**config.mk**
```make
export PLATFORM = ihp-sg13g2
export DESIGN_NAME = window_extrema_tracker_flat
export DESIGN_NICKNAME = d
export VERILOG_FILES = /design/src/rtl/window_extrema_tracker_if.sv /design/src/rtl/window_extrema_tracker.sv /design/src/flat_wrapper.sv
export SDC_FILE = /design/constraint.sdc
export NUM_CORES = 1
export LEC_CHECK = 0
export BUFFER_PORTS_ARGS = -buffer_cell sg13g2_buf_4
export CORE_UTILIZATION = 47
export CTS_CLUSTER_SIZE = 7
export DETAILED_ROUTE_END_ITERATION = 6
export PLACE_DENSITY = 0.69
export SLEW_MARGIN = 20
export SYNTH_ARGS = -nofsm -noshare
export SYNTH_HDL_FRONTEND = slang
export SYNTH_SLANG_ARGS = --single-unit
```
**constraint.sdc**
```tcl
create_clock -name clk -period 2.1 [get_ports clk]
set_input_delay 0.315 -clock clk [delete_from_list [all_inputs] [get_ports clk]]
set_output_delay 0.315 -clock clk [all_outputs]
set_load 0.005 [all_outputs]
```
**src/rtl/window_extrema_tracker_if.sv**
```systemverilog
// Sample-in / result-out bundle for window_extrema_tracker.
// The master side is the environment; the slave side is the tracker itself.
interface window_extrema_tracker_if #(
    parameter int WIDTH   = 4,
    parameter int WIN_LEN = 8,
    parameter int IDX_W   = $clog2(WIN_LEN),
    parameter int CNT_W   = $clog2(WIN_LEN + 1)
);
    logic             start;
    logic             in_valid;
    logic [WIDTH-1:0] in_data;
    logic             in_ready;
    logic             out_valid;
    logic             out_ready;
    logic [WIDTH-1:0] out_max;
    logic [IDX_W-1:0] out_max_idx;
    logic [CNT_W-1:0] out_max_hits;
    logic [WIDTH-1:0] out_min;
    logic             busy;

    modport master (
        output start, in_valid, in_data, out_ready,
        input  in_ready, out_valid, out_max, out_max_idx, out_max_hits, out_min, busy
    );

    modport slave (
        input  start, in_valid, in_data, out_ready,
        output in_ready, out_valid, out_max, out_max_idx, out_max_hits, out_min, busy
    );
endinterface

```
**src/rtl/window_extrema_tracker.sv**
```systemverilog
// Collects WIN_LEN unsigned samples and reports max, first max index, max hit
// count and min through a valid/ready result handshake.
module window_extrema_tracker #(
    parameter int WIDTH   = 4,
    parameter int WIN_LEN = 8,
    parameter int IDX_W   = $clog2(WIN_LEN),
    parameter int CNT_W   = $clog2(WIN_LEN + 1)
) (
    input  logic                    clk,
    input  logic                    rst_n,
    window_extrema_tracker_if.slave bus
);
    typedef enum logic [1:0] {IDLE, COLLECT, DONE} state_t;

    state_t           state_q, state_d;
    logic [IDX_W-1:0] cnt_q;
    logic [WIDTH-1:0] max_q, min_q;
    logic [IDX_W-1:0] idx_q;
    logic [CNT_W-1:0] hits_q;

    // Returns {a > b, a == b}, resolved at the first differing bit from the MSB,
    // matching the upstream magnitude-compare path.
    function automatic logic [1:0] cmp_msb(input logic [WIDTH-1:0] a, input logic [WIDTH-1:0] b);
        logic decided;
        logic gt;
        decided = 1'b0;
        gt      = 1'b0;
        for (int i = WIDTH - 1; i >= 0; i--) begin
            if (!decided && (a[i] != b[i])) begin
                decided = 1'b1;
                gt      = a[i];
            end
        end
        return {gt, !decided};
    endfunction

    logic [1:0] max_cmp, min_cmp;
    logic       accept, last;

    assign max_cmp = cmp_msb(bus.in_data, max_q);
    assign min_cmp = cmp_msb(min_q, bus.in_data);
    assign accept  = (state_q == COLLECT) && bus.in_valid;
    assign last    = (cnt_q == IDX_W'(WIN_LEN - 1));

    // NOTE: sequential state uses non-blocking assignments so every register
    // samples pre-edge values, independent of statement order.
    always_ff @(posedge clk or negedge rst_n) begin
        if (!rst_n) begin
            state_q <= IDLE;
        end else begin
            state_q <= state_d;
        end
    end

    // NOTE: the default assignment first keeps this block free of inferred latches.
    always_comb begin
        state_d = state_q;
        case (state_q)
            IDLE:    if (bus.start)            state_d = COLLECT;
            COLLECT: if (accept && last)       state_d = DONE;
            DONE:    if (bus.out_ready)        state_d = IDLE;
            default:                           state_d = IDLE;
        endcase
    end

    // NOTE: result registers are reset too, so outputs read 0 while rst_n is low.
    always_ff @(posedge clk or negedge rst_n) begin
        if (!rst_n) begin
            cnt_q  <= '0;
            max_q  <= '0;
            min_q  <= '0;
            idx_q  <= '0;
            hits_q <= '0;
        end else if (state_q == IDLE && bus.start) begin
            cnt_q <= '0;
        end else if (accept) begin
            if (cnt_q == '0) begin
                max_q  <= bus.in_data;
                min_q  <= bus.in_data;
                idx_q  <= '0;
                hits_q <= CNT_W'(1);
            end else begin
                if (max_cmp[1]) begin
                    max_q  <= bus.in_data;
                    idx_q  <= cnt_q;
                    hits_q <= CNT_W'(1);
                end else if (max_cmp[0]) begin
                    hits_q <= hits_q + 1'b1;
                end
                if (min_cmp[1]) min_q <= bus.in_data;
            end
            // Hold at WIN_LEN-1 so a power-of-two window never wraps the counter.
            if (!last) cnt_q <= cnt_q + 1'b1;
        end
    end

    assign bus.in_ready     = (state_q == COLLECT);
    assign bus.out_valid    = (state_q == DONE);
    assign bus.busy         = (state_q != IDLE);
    assign bus.out_max      = max_q;
    assign bus.out_max_idx  = idx_q;
    assign bus.out_max_hits = hits_q;
    assign bus.out_min      = min_q;
endmodule

```
**src/flat_wrapper.sv**
```systemverilog
// flat-port wrapper written by rule: the top's interface ports become plain ports
module window_extrema_tracker_flat 
#(
    parameter int WIDTH   = 4,
    parameter int WIN_LEN = 8,
    parameter int IDX_W   = $clog2(WIN_LEN),
    parameter int CNT_W   = $clog2(WIN_LEN + 1)
)
  (clk, rst_n, bus_start, bus_in_valid, bus_in_data, bus_out_ready, bus_in_ready, bus_out_valid, bus_out_max, bus_out_max_idx, bus_out_max_hits, bus_out_min, bus_busy);
  window_extrema_tracker_if #(.WIDTH(WIDTH), .WIN_LEN(WIN_LEN), .IDX_W(IDX_W), .CNT_W(CNT_W)) bus_i ();
  input  logic clk;
  input  logic rst_n;
  input wire logic [$bits(bus_i.start)-1:0] bus_start;
  input wire logic [$bits(bus_i.in_valid)-1:0] bus_in_valid;
  input wire logic [$bits(bus_i.in_data)-1:0] bus_in_data;
  input wire logic [$bits(bus_i.out_ready)-1:0] bus_out_ready;
  output wire logic [$bits(bus_i.in_ready)-1:0] bus_in_ready;
  output wire logic [$bits(bus_i.out_valid)-1:0] bus_out_valid;
  output wire logic [$bits(bus_i.out_max)-1:0] bus_out_max;
  output wire logic [$bits(bus_i.out_max_idx)-1:0] bus_out_max_idx;
  output wire logic [$bits(bus_i.out_max_hits)-1:0] bus_out_max_hits;
  output wire logic [$bits(bus_i.out_min)-1:0] bus_out_min;
  output wire logic [$bits(bus_i.busy)-1:0] bus_busy;
  assign bus_i.start = bus_start;
  assign bus_i.in_valid = bus_in_valid;
  assign bus_i.in_data = bus_in_data;
  assign bus_i.out_ready = bus_out_ready;
  assign bus_in_ready = bus_i.in_ready;
  assign bus_out_valid = bus_i.out_valid;
  assign bus_out_max = bus_i.out_max;
  assign bus_out_max_idx = bus_i.out_max_idx;
  assign bus_out_max_hits = bus_i.out_max_hits;
  assign bus_out_min = bus_i.out_min;
  assign bus_busy = bus_i.busy;
  window_extrema_tracker #(.WIDTH(WIDTH), .WIN_LEN(WIN_LEN), .IDX_W(IDX_W), .CNT_W(CNT_W)) u_core (.clk(clk), .rst_n(rst_n), .bus(bus_i));
endmodule
```
==> impl_metrics.json, run 1 <==
{
  "coreArea_um2": 3860,
  "rsz0062_at_grt": "no",
  "max-slew-margin-rel_pct": 88.8,
  "layout_commonest_cell": "buf_4",
  "syn_avg_cell_area_um2": 17.4,
  "max_freq_mhz": 823,
  "antenna_found_initial": 0,
  "synth.distinct_cells": 27,
  "end_kind": "register",
  "cts_buffers": 5,
  "io-pin-count": 27,
  "dieArea_um2": 9830,
  "period_share_pct": 57.9,
  "cts.sinks": 20,
  "die_w_um": 99.2,
  "min_path_type": "primary input to register",
  "postCtsSetupBuffers": 0,
  "drc": 0,
  "maxCapViolations": 0,
  "drive_gt1_share_pct": 25.2,
  "diodes": 0,
  "start_kind": "register",
  "dp.final_hpwl_mm": 2.64,
  "holdCritStartpoint": "bus_start",
  "clk_latency_ns": 0.19,
  "final-max-slew-violation-count": 0,
  "grt_pass1_wl_mm": 5.70,
  "syn-cell-area_um2": 1930,
  "nWellTaps": 0,
  "htree_num_levels": 2,
  "final_cell_mix": "26 x buf_4, 20 x dfrbpq_1, 10 x o21ai_1, 10 x mux2_1, 9 x inv_1",
  "cts_tree": "built",
  "wl_per_cell_um": 23.5,
  "tightest_slew_ns": 0.280,
  "wl_metal4_um": 67,
  "start_util_pct": 50.1,
  "cpPeakStageDelay_ns": 0.24,
  "cts-root-buf": "buf_2",
  "clock_skew_ns": 0.00846,
  "crit_top_cell": "a221oi_1",
  "final_net_count": 154,
  "postSynthCellCount": 111,
  "peakVddDrop_mv": 7.41,
  "dp.cells": 138,
  "finalCriticalPeriod_ns": 1.22,
  "routed.top_layer": "Metal4",
  "critPathSlowestCell": "dfrbpq_1",
  "syn_to_final_growth_pct": 22.1,
  "port_buffers": 26,
  "crit_fanout": 7,
  "wirelength_mm": 3.36,
  "setup_tns_ns": 0,
  "wl_metal3_mm": 1.53,
  "finalHoldViolations": 0,
  "drv_fanout": 0,
  "ctsResizeCount": 0,
  "stdcell_count": 143,
  "grt_overflow": 0,
  "ctsHoldBuffers": 0,
  "synth_seq_cells": 20,
  "status": "finished clean",
  "dr.pass1.iters": 4,
  "grt_max_degree": 9,
  "routed_via_density": 6.17,
  "cp.arrival_ns": 1.30,
  "fin_util_pct": 61.2,
  "yosys_warnings": 1,
  "setup_violations": 0,
  "r2r-start": "u_core.bus.out_max[3]",
  "first_global_vias": 925,
  "crit_start": "u_core.bus.out_max[3]",
  "gr-usage-all-layers_pct": 5.51,
  "seqCellArea_um2": 980,
  "gp_congestion": 0.483,
  "power_density_nw_per_um2": 645,
  "antenna_left": 0,
  "syn-num-nets": 120,
  "fillCellCount": 215,
  "worstPathCellList": "or2_1 > a221oi_1 > a221oi_1 > nor2_2 > mux2_1",
  "clockBufferDepth": 2,
  "p_leak_nw": 106,
  "vias": 883,
  "die_h_um": 99.2,
  "crit_type": "register to register",
  "worstPathRequired_ns": 2.18,
  "path_clk_slew_ns": 0.06,
  "first_iter_violations": 43,
  "ys_seq_area_share_pct": 50.7,
  "wl_metal2_mm": 1.75,
  "multi_input_area_um2": 896,
  "rows": 16
}
per-stage QoR:
stage	setup WS [ns]	hold WS, ns	area [µm²]	power [W]
after global placement	0.778	0.313	2320	0.00141
after floorplan	0.938	0.298	1930	0.00115
after detailed placement	0.744	0.316	2320	0.00142
final	0.884	0.275	2360	0.00152
after global routing	0.771	0.267	2360	0.00163
after CTS	0.878	0.266	2360	0.00154
cell families (layout without fill, tap and decap cells):
kind of cell    count (synthesis)  count (layout)  share of synthesized area, %
simple gates                   42              42                          20.5
xor+xnor                        5               5                          3.75
flops                          20              20                          50.7
mux                            10              10                          9.38
buf+inv                        10              42                          3.00
compound gates                 24              24                          12.7
flip-flops by register name, summed over array words and instances, names as in the netlist:
| register | count |
|---|---|
| u_core.state_q | 2 |
| u_core.bus.out_max | 4 |
| u_core.bus.out_max_idx | 3 |
| u_core.cnt_q | 3 |
| u_core.bus.out_min | 4 |
| u_core.bus.out_max_hits | 4 |
worst paths after layout:
kind	endpoint	slack [ns]	cells after the start
max	u_core.bus.out_max_idx[2]	0.88	5
min	u_core.cnt_q[1]	0.28	2
min in group asynchronous	u_core.cnt_q[1]	0.31	1
max in group asynchronous	u_core.bus.out_min[2]	1.49	2
min reg2reg	u_core.bus.out_max_hits[3]	0.33	2
max reg2reg	u_core.bus.out_max_idx[2]	0.88	5
worst max-delay path, delay by kind of cell, from the launching register on:
| family | cells | cell delay [ns] |
|---|---|---|
| flops | 1 | 0.24 |
| mux | 1 | 0.21 |
| simple gates | 2 | 0.36 |
| compound gates | 2 | 0.29 |
report_power, final:
group / switching [W] / total (W) / internal (W)
clock: 0.0000764 / 0.000124 / 0.0000473
sequential: 0.000119 / 0.000856 / 0.000737
combinational: 0.000211 / 0.000545 / 0.000334
cell type report:
cell class	count	area share, %
Clock buffer	5	1.92
Inverter	9	2.07
Multi-Input combinational cell	81	37.9
Sequential cell	20	41.5
Timing Repair Buffer	28	16.6
synthesized netlist by cell type:
| cell | instances | share of area [%] |
|---|---|---|
| or4_2 | 1 | 0.84 |
| nor4_1 | 1 | 0.56 |
| xor2_1 | 4 | 3.0 |
| a221oi_1 | 3 | 2.3 |
| inv_1 | 9 | 2.5 |
| or3_1 | 3 | 2.0 |
| nor2b_1 | 3 | 1.4 |
| dfrbpq_1 | 20 | 51 |
| xnor2_1 | 1 | 0.75 |
| nor3_2 | 1 | 0.84 |
| mux2_1 | 10 | 9.4 |
| nor2_1 | 8 | 3.0 |
| a21oi_1 | 7 | 3.3 |
| or2_1 | 2 | 0.94 |
| nand3_1 | 3 | 1.4 |
| nor3_1 | 1 | 0.47 |
| nand2b_1 | 6 | 2.8 |
| nor2b_2 | 1 | 0.66 |
| nand2_1 | 3 | 1.1 |
| nand2_2 | 1 | 0.56 |
| a22oi_1 | 2 | 1.1 |
| and2_1 | 6 | 2.8 |
| nand4_1 | 1 | 0.56 |
| a21o_1 | 2 | 1.3 |
| o21ai_1 | 10 | 4.7 |
| nor2_2 | 1 | 0.56 |
| buf_2 | 1 | 0.47 |
per-layer routing:
metal,GRT usage [%],up-vias
Metal1,-,469
Metal2,14.3,395
Metal3,8.47,19
Metal4,0,0
Metal5,0,-
No activity file was read; power rests on OpenSTA's default activity.
==> run 2: changes to the inputs <==
PLACE_DENSITY = 0.72   (was 0.69)
clock period = 1.1 ns   (was 2.1 ns; I/O delays follow)
==> impl_metrics.json, run 2 (synthesized netlist as in run 1, its figures left out) <==
{
  "cts_buffers": 5,
  "end_kind": "register",
  "grt_overflow": 0,
  "antenna_found_initial": 0,
  "clockBufferDepth": 2,
  "wl_per_cell_um": 21.8,
  "setup_tns_ns": -0.0275,
  "crit_fanout": 3,
  "clk_latency_ns": 0.19,
  "cts_tree": "built",
  "diodes": 0,
  "first_iter_violations": 76,
  "peakVddDrop_mv": 13.7,
  "worstPathRequired_ns": 1.16,
  "nWellTaps": 0,
  "path_clk_slew_ns": 0.06,
  "final_net_count": 175,
  "io-pin-count": 27,
  "violations": "negative setup slack",
  "wirelength_mm": 3.58,
  "start_util_pct": 50.1,
  "htree_num_levels": 2,
  "port_buffers": 26,
  "die_w_um": 99.2,
  "min_path_type": "primary input to register",
  "vias": 937,
  "cts.sinks": 20,
  "maxCapViolations": 0,
  "reg2reg_slack_ns": -0.02,
  "dieArea_um2": 9830,
  "gr-usage-all-layers_pct": 5.64,
  "status": "finished, violations left",
  "routed.top_layer": "Metal4",
  "rsz0062_at_grt": "yes",
  "dr.pass1.iters": 4,
  "fillCellCount": 198,
  "finalCriticalPeriod_ns": 1.12,
  "cp.arrival_ns": 1.18,
  "fin_ws_ns": -0.0157,
  "drc": 0,
  "wl_metal4_um": 72,
  "drive_gt1_share_pct": 26.8,
  "rows": 16,
  "period_share_pct": 101,
  "syn_to_final_growth_pct": 32.0,
  "drv_fanout": 0,
  "layout_commonest_cell": "buf_4",
  "power_density_nw_per_um2": 1210,
  "coreArea_um2": 3860,
  "tightest_slew_ns": 0.234,
  "clock_skew_ns": 0.00821,
  "p_leak_nw": 98.4,
  "die_h_um": 99.2,
  "ctsHoldBuffers": 0,
  "finalHoldViolations": 0,
  "start_kind": "register",
  "max_freq_mhz": 896,
  "setup_violations": 2,
  "antenna_left": 0,
  "hold_depth": 2,
  "r2r_cells": 8,
  "fin_util_pct": 66.1,
  "grt_pass1_wl_mm": 5.83,
  "crit_type": "register to register",
  "wl_metal3_mm": 1.49,
  "final-max-slew-violation-count": 0,
  "final_cell_mix": "26 x buf_4, 19 x buf_1, 17 x dfrbpq_1",
  "routed_via_density": 5.71,
  "gp_congestion": 0.472,
  "cts-root-buf": "buf_2",
  "wl_metal2_mm": 2.01,
  "max-slew-margin-rel_pct": 90.7,
  "grt_max_degree": 9,
  "dp.final_hpwl_mm": 2.88,
  "first_global_vias": 924
}
[run 2: changes by cell type in the layout (fill, tap and decap cells not counted), sizes merged]
| cell | delta |
|---|---|
| buf | +21 |
[run 2: layer usage]
| layer | track usage (%) | vias to the layer above |
|---|---|---|
| Metal1 | - | 510 |
| Metal2 | 15.2 | 415 |
| Metal3 | 8.20 | 12 |
| Metal4 | 0 | 0 |
| Metal5 | 0 | - |
[run 2: through the flow]
stage	hold slack (ns)	setup WS [ns]	cell area, µm²	std cells	total power [W]
floorplan	0.247	0.0313	1930	111	0.00220
global placement	0.311	-0.00344	2490	159	0.00282
detailed placement	0.316	-0.0493	2490	159	0.00284
CTS	0.129	0.00143	2550	164	0.00310
global route	0.122	-0.107	2550	164	0.00329
finish	0.137	-0.0157	2550	164	0.00309
[run 2: worst max-delay path, cell delays in order (launching register included)]
cell and delay [ns]:
dfrbpq_2 0.20, nand2b_1 0.09, buf_1 0.08, o21ai_1 0.06
a221oi_1 0.20, buf_2 0.13, o21ai_1 0.07, buf_1 0.09
o21ai_1 0.08
[run 2: final cells by class]
type / instances / area [µm²] / share of cell area (%)
Clock buffer: 5 / 45.4 / 1.78
Sequential cell: 20 / 985 / 38.6
Inverter: 9 / 49.0 / 1.92
Multi-Input combinational cell: 81 / 907 / 35.5
Timing Repair Buffer: 49 / 566 / 22.2
[run 2: worst paths after layout]
path / endpoint / startpoint
worst max register to register: u_core.bus.out_max_hits[2] / u_core.bus.out_max[0]
min in group asynchronous: u_core.bus.out_max_idx[0] / rst_n
worst min-delay path: u_core.cnt_q[1] / bus_start
max in group asynchronous: u_core.bus.out_min[2] / rst_n
worst max-delay path: u_core.bus.out_max_hits[2] / u_core.bus.out_max[0]
worst min register to register: u_core.bus.out_max_idx[1] / u_core.bus.out_max_idx[1]
[run 2: power by group]
part	switching, W	internal [W]
logic	0.000495	0.000755
registers	0.000183	0.00142
clock network	0.000149	0.0000906
total	0.000827	0.00226
[run 2: what timing repair did]
item                       CTS  global route
resized for setup            3             3
setup endpoints to repair    5            11
setup buffers                0             0
pin swaps                    3             1
==> run 3: changes to the inputs <==
MAX_ROUTING_LAYER = Metal4   (was not set)
==> impl_metrics.json, run 3 (synthesized netlist as in run 1, its figures left out) <==
{
  "r2r-start": "u_core.bus.out_max[0]",
  "violations": "negative setup slack",
  "max_freq_mhz": 896,
  "max-slew-margin-rel_pct": 90.7,
  "antenna_left": 0,
  "antenna_found_initial": 0,
  "io-pin-count": 27,
  "holdCritStartpoint": "bus_start",
  "status": "finished, violations left",
  "cp.arrival_ns": 1.18,
  "vias": 927,
  "start_util_pct": 50.1,
  "maxCapViolations": 0,
  "clockBufferDepth": 2,
  "grt_overflow": 0,
  "cts_tree": "built",
  "dp.final_hpwl_mm": 2.88,
  "whs_endpoint": "u_core.cnt_q[1]",
  "syn_to_final_growth_pct": 32.0,
  "htree_num_levels": 2,
  "wl_metal3_mm": 1.50,
  "final-max-slew-violation-count": 0,
  "fin_ws_ns": -0.0164,
  "cts_buffers": 5,
  "peakVddDrop_mv": 13.7,
  "dr.pass1.iters": 4,
  "clock_skew_ns": 0.00845,
  "crit_fanout": 3,
  "postLayoutCellArea_um2": 2550,
  "drc": 0,
  "coreArea_um2": 3860,
  "r2r_cells": 8,
  "period_share_pct": 101,
  "hold_depth": 2,
  "holdWs_ns": 0.137,
  "ctsHoldBuffers": 0,
  "first_iter_violations": 61,
  "port_buffers": 26,
  "tightest_slew_ns": 0.234,
  "rsz0062_at_grt": "yes",
  "wl_metal2_mm": 2.01,
  "start_kind": "register",
  "rows": 16,
  "final_net_count": 175,
  "die_w_um": 99.2,
  "finalHoldViolations": 0,
  "power_density_nw_per_um2": 1210,
  "grt_max_degree": 9,
  "diodes": 0,
  "path_clk_slew_ns": 0.06,
  "worstReg2RegEnd": "u_core.bus.out_max_hits[2]",
  "total_power_w": 0.00309,
  "worstPathRequired_ns": 1.16,
  "clk_latency_ns": 0.19,
  "cts.sinks": 20,
  "first_global_vias": 928,
  "place_area_um2": 2490,
  "die_h_um": 99.2,
  "wl_per_cell_um": 21.8,
  "wl_metal4_um": 72,
  "postCtsSetupBuffers": 0,
  "final_cell_mix": "26 x buf_4, 19 x buf_1, 17 x dfrbpq_1",
  "drv_fanout": 0,
  "crit_start": "u_core.bus.out_max[0]",
  "wirelength_mm": 3.58,
  "gr-usage-all-layers_pct": 7.84,
  "gp_congestion": 0.582,
  "routed_via_density": 5.65,
  "pre_cts_slack_ns": -0.0493,
  "crit_type": "register to register",
  "layout_commonest_cell": "buf_4",
  "dieArea_um2": 9830,
  "min_path_type": "primary input to register",
  "setup_violations": 2,
  "nWellTaps": 0,
  "reg2reg_slack_ns": -0.02,
  "grt_pass1_wl_mm": 5.83,
  "drive_gt1_share_pct": 26.8,
  "fin_util_pct": 66.1,
  "end_kind": "register",
  "p_leak_nw": 98.4,
  "finalCriticalPeriod_ns": 1.12,
  "cts-root-buf": "buf_2"
}
-- run 3: cell counts in the layout (fill, tap and decap cells not counted) --
Identical to the previous run, type by type.
-- run 3: through the flow --
stage               setup TNS, ns  std cells
floorplan                       0        111
CTS                             0        164
finish                    -0.0290        164
global route               -0.801        164
detailed placement         -0.103        159
global placement         -0.00356        159
-- run 3: final cells by class --
cell class,count,area (µm²)
Clock buffer,5,45.4
Fill cell,198,1310
Inverter,9,49.0
Multi-Input combinational cell,81,907
Sequential cell,20,985
Timing Repair Buffer,49,566
-- run 3: worst max-delay path: stages, from the launching register on --
cell and delay, ns:
dfrbpq_2 0.20, nand2b_1 0.09, buf_1 0.08, o21ai_1 0.06
a221oi_1 0.20, buf_2 0.13, o21ai_1 0.07, buf_1 0.09
o21ai_1 0.08
-- run 3: metal layers --
| metal | GRT usage, % | part of all wire (%) |
|---|---|---|
| Metal2 | 15.2 | 56 |
| Metal3 | 8.20 | 42 |
| Metal4 | 0 | 2.0 |
| Metal5 | - | 0 |
-- run 3: what timing repair did --
action	CTS	global route
pin swaps	3	1
resized for setup	3	3
cloned	0	0
endpoints found under the setup margin	5	11
-- run 3: report_power, final --
part           switching (W)  internal, W
registers           0.000182      0.00142
clock network       0.000149    0.0000906
logic               0.000493     0.000755
total               0.000824      0.00226
-- run 3: how the worst max path moves through the flow --
stage / slack (ns) / to / cells after the start
floorplan: 0.03 / u_core.bus.out_max_idx[0] / 5
global placement: -0.003 / u_core.bus.out_max_hits[3] / 7
detailed placement: -0.05 / u_core.bus.out_max_hits[2] / 7
CTS: 0.001 / u_core.bus.out_max_hits[2] / 7
global route: -0.11 / u_core.bus.out_max_hits[2] / 8
finish: -0.02 / u_core.bus.out_max_hits[2] / 8
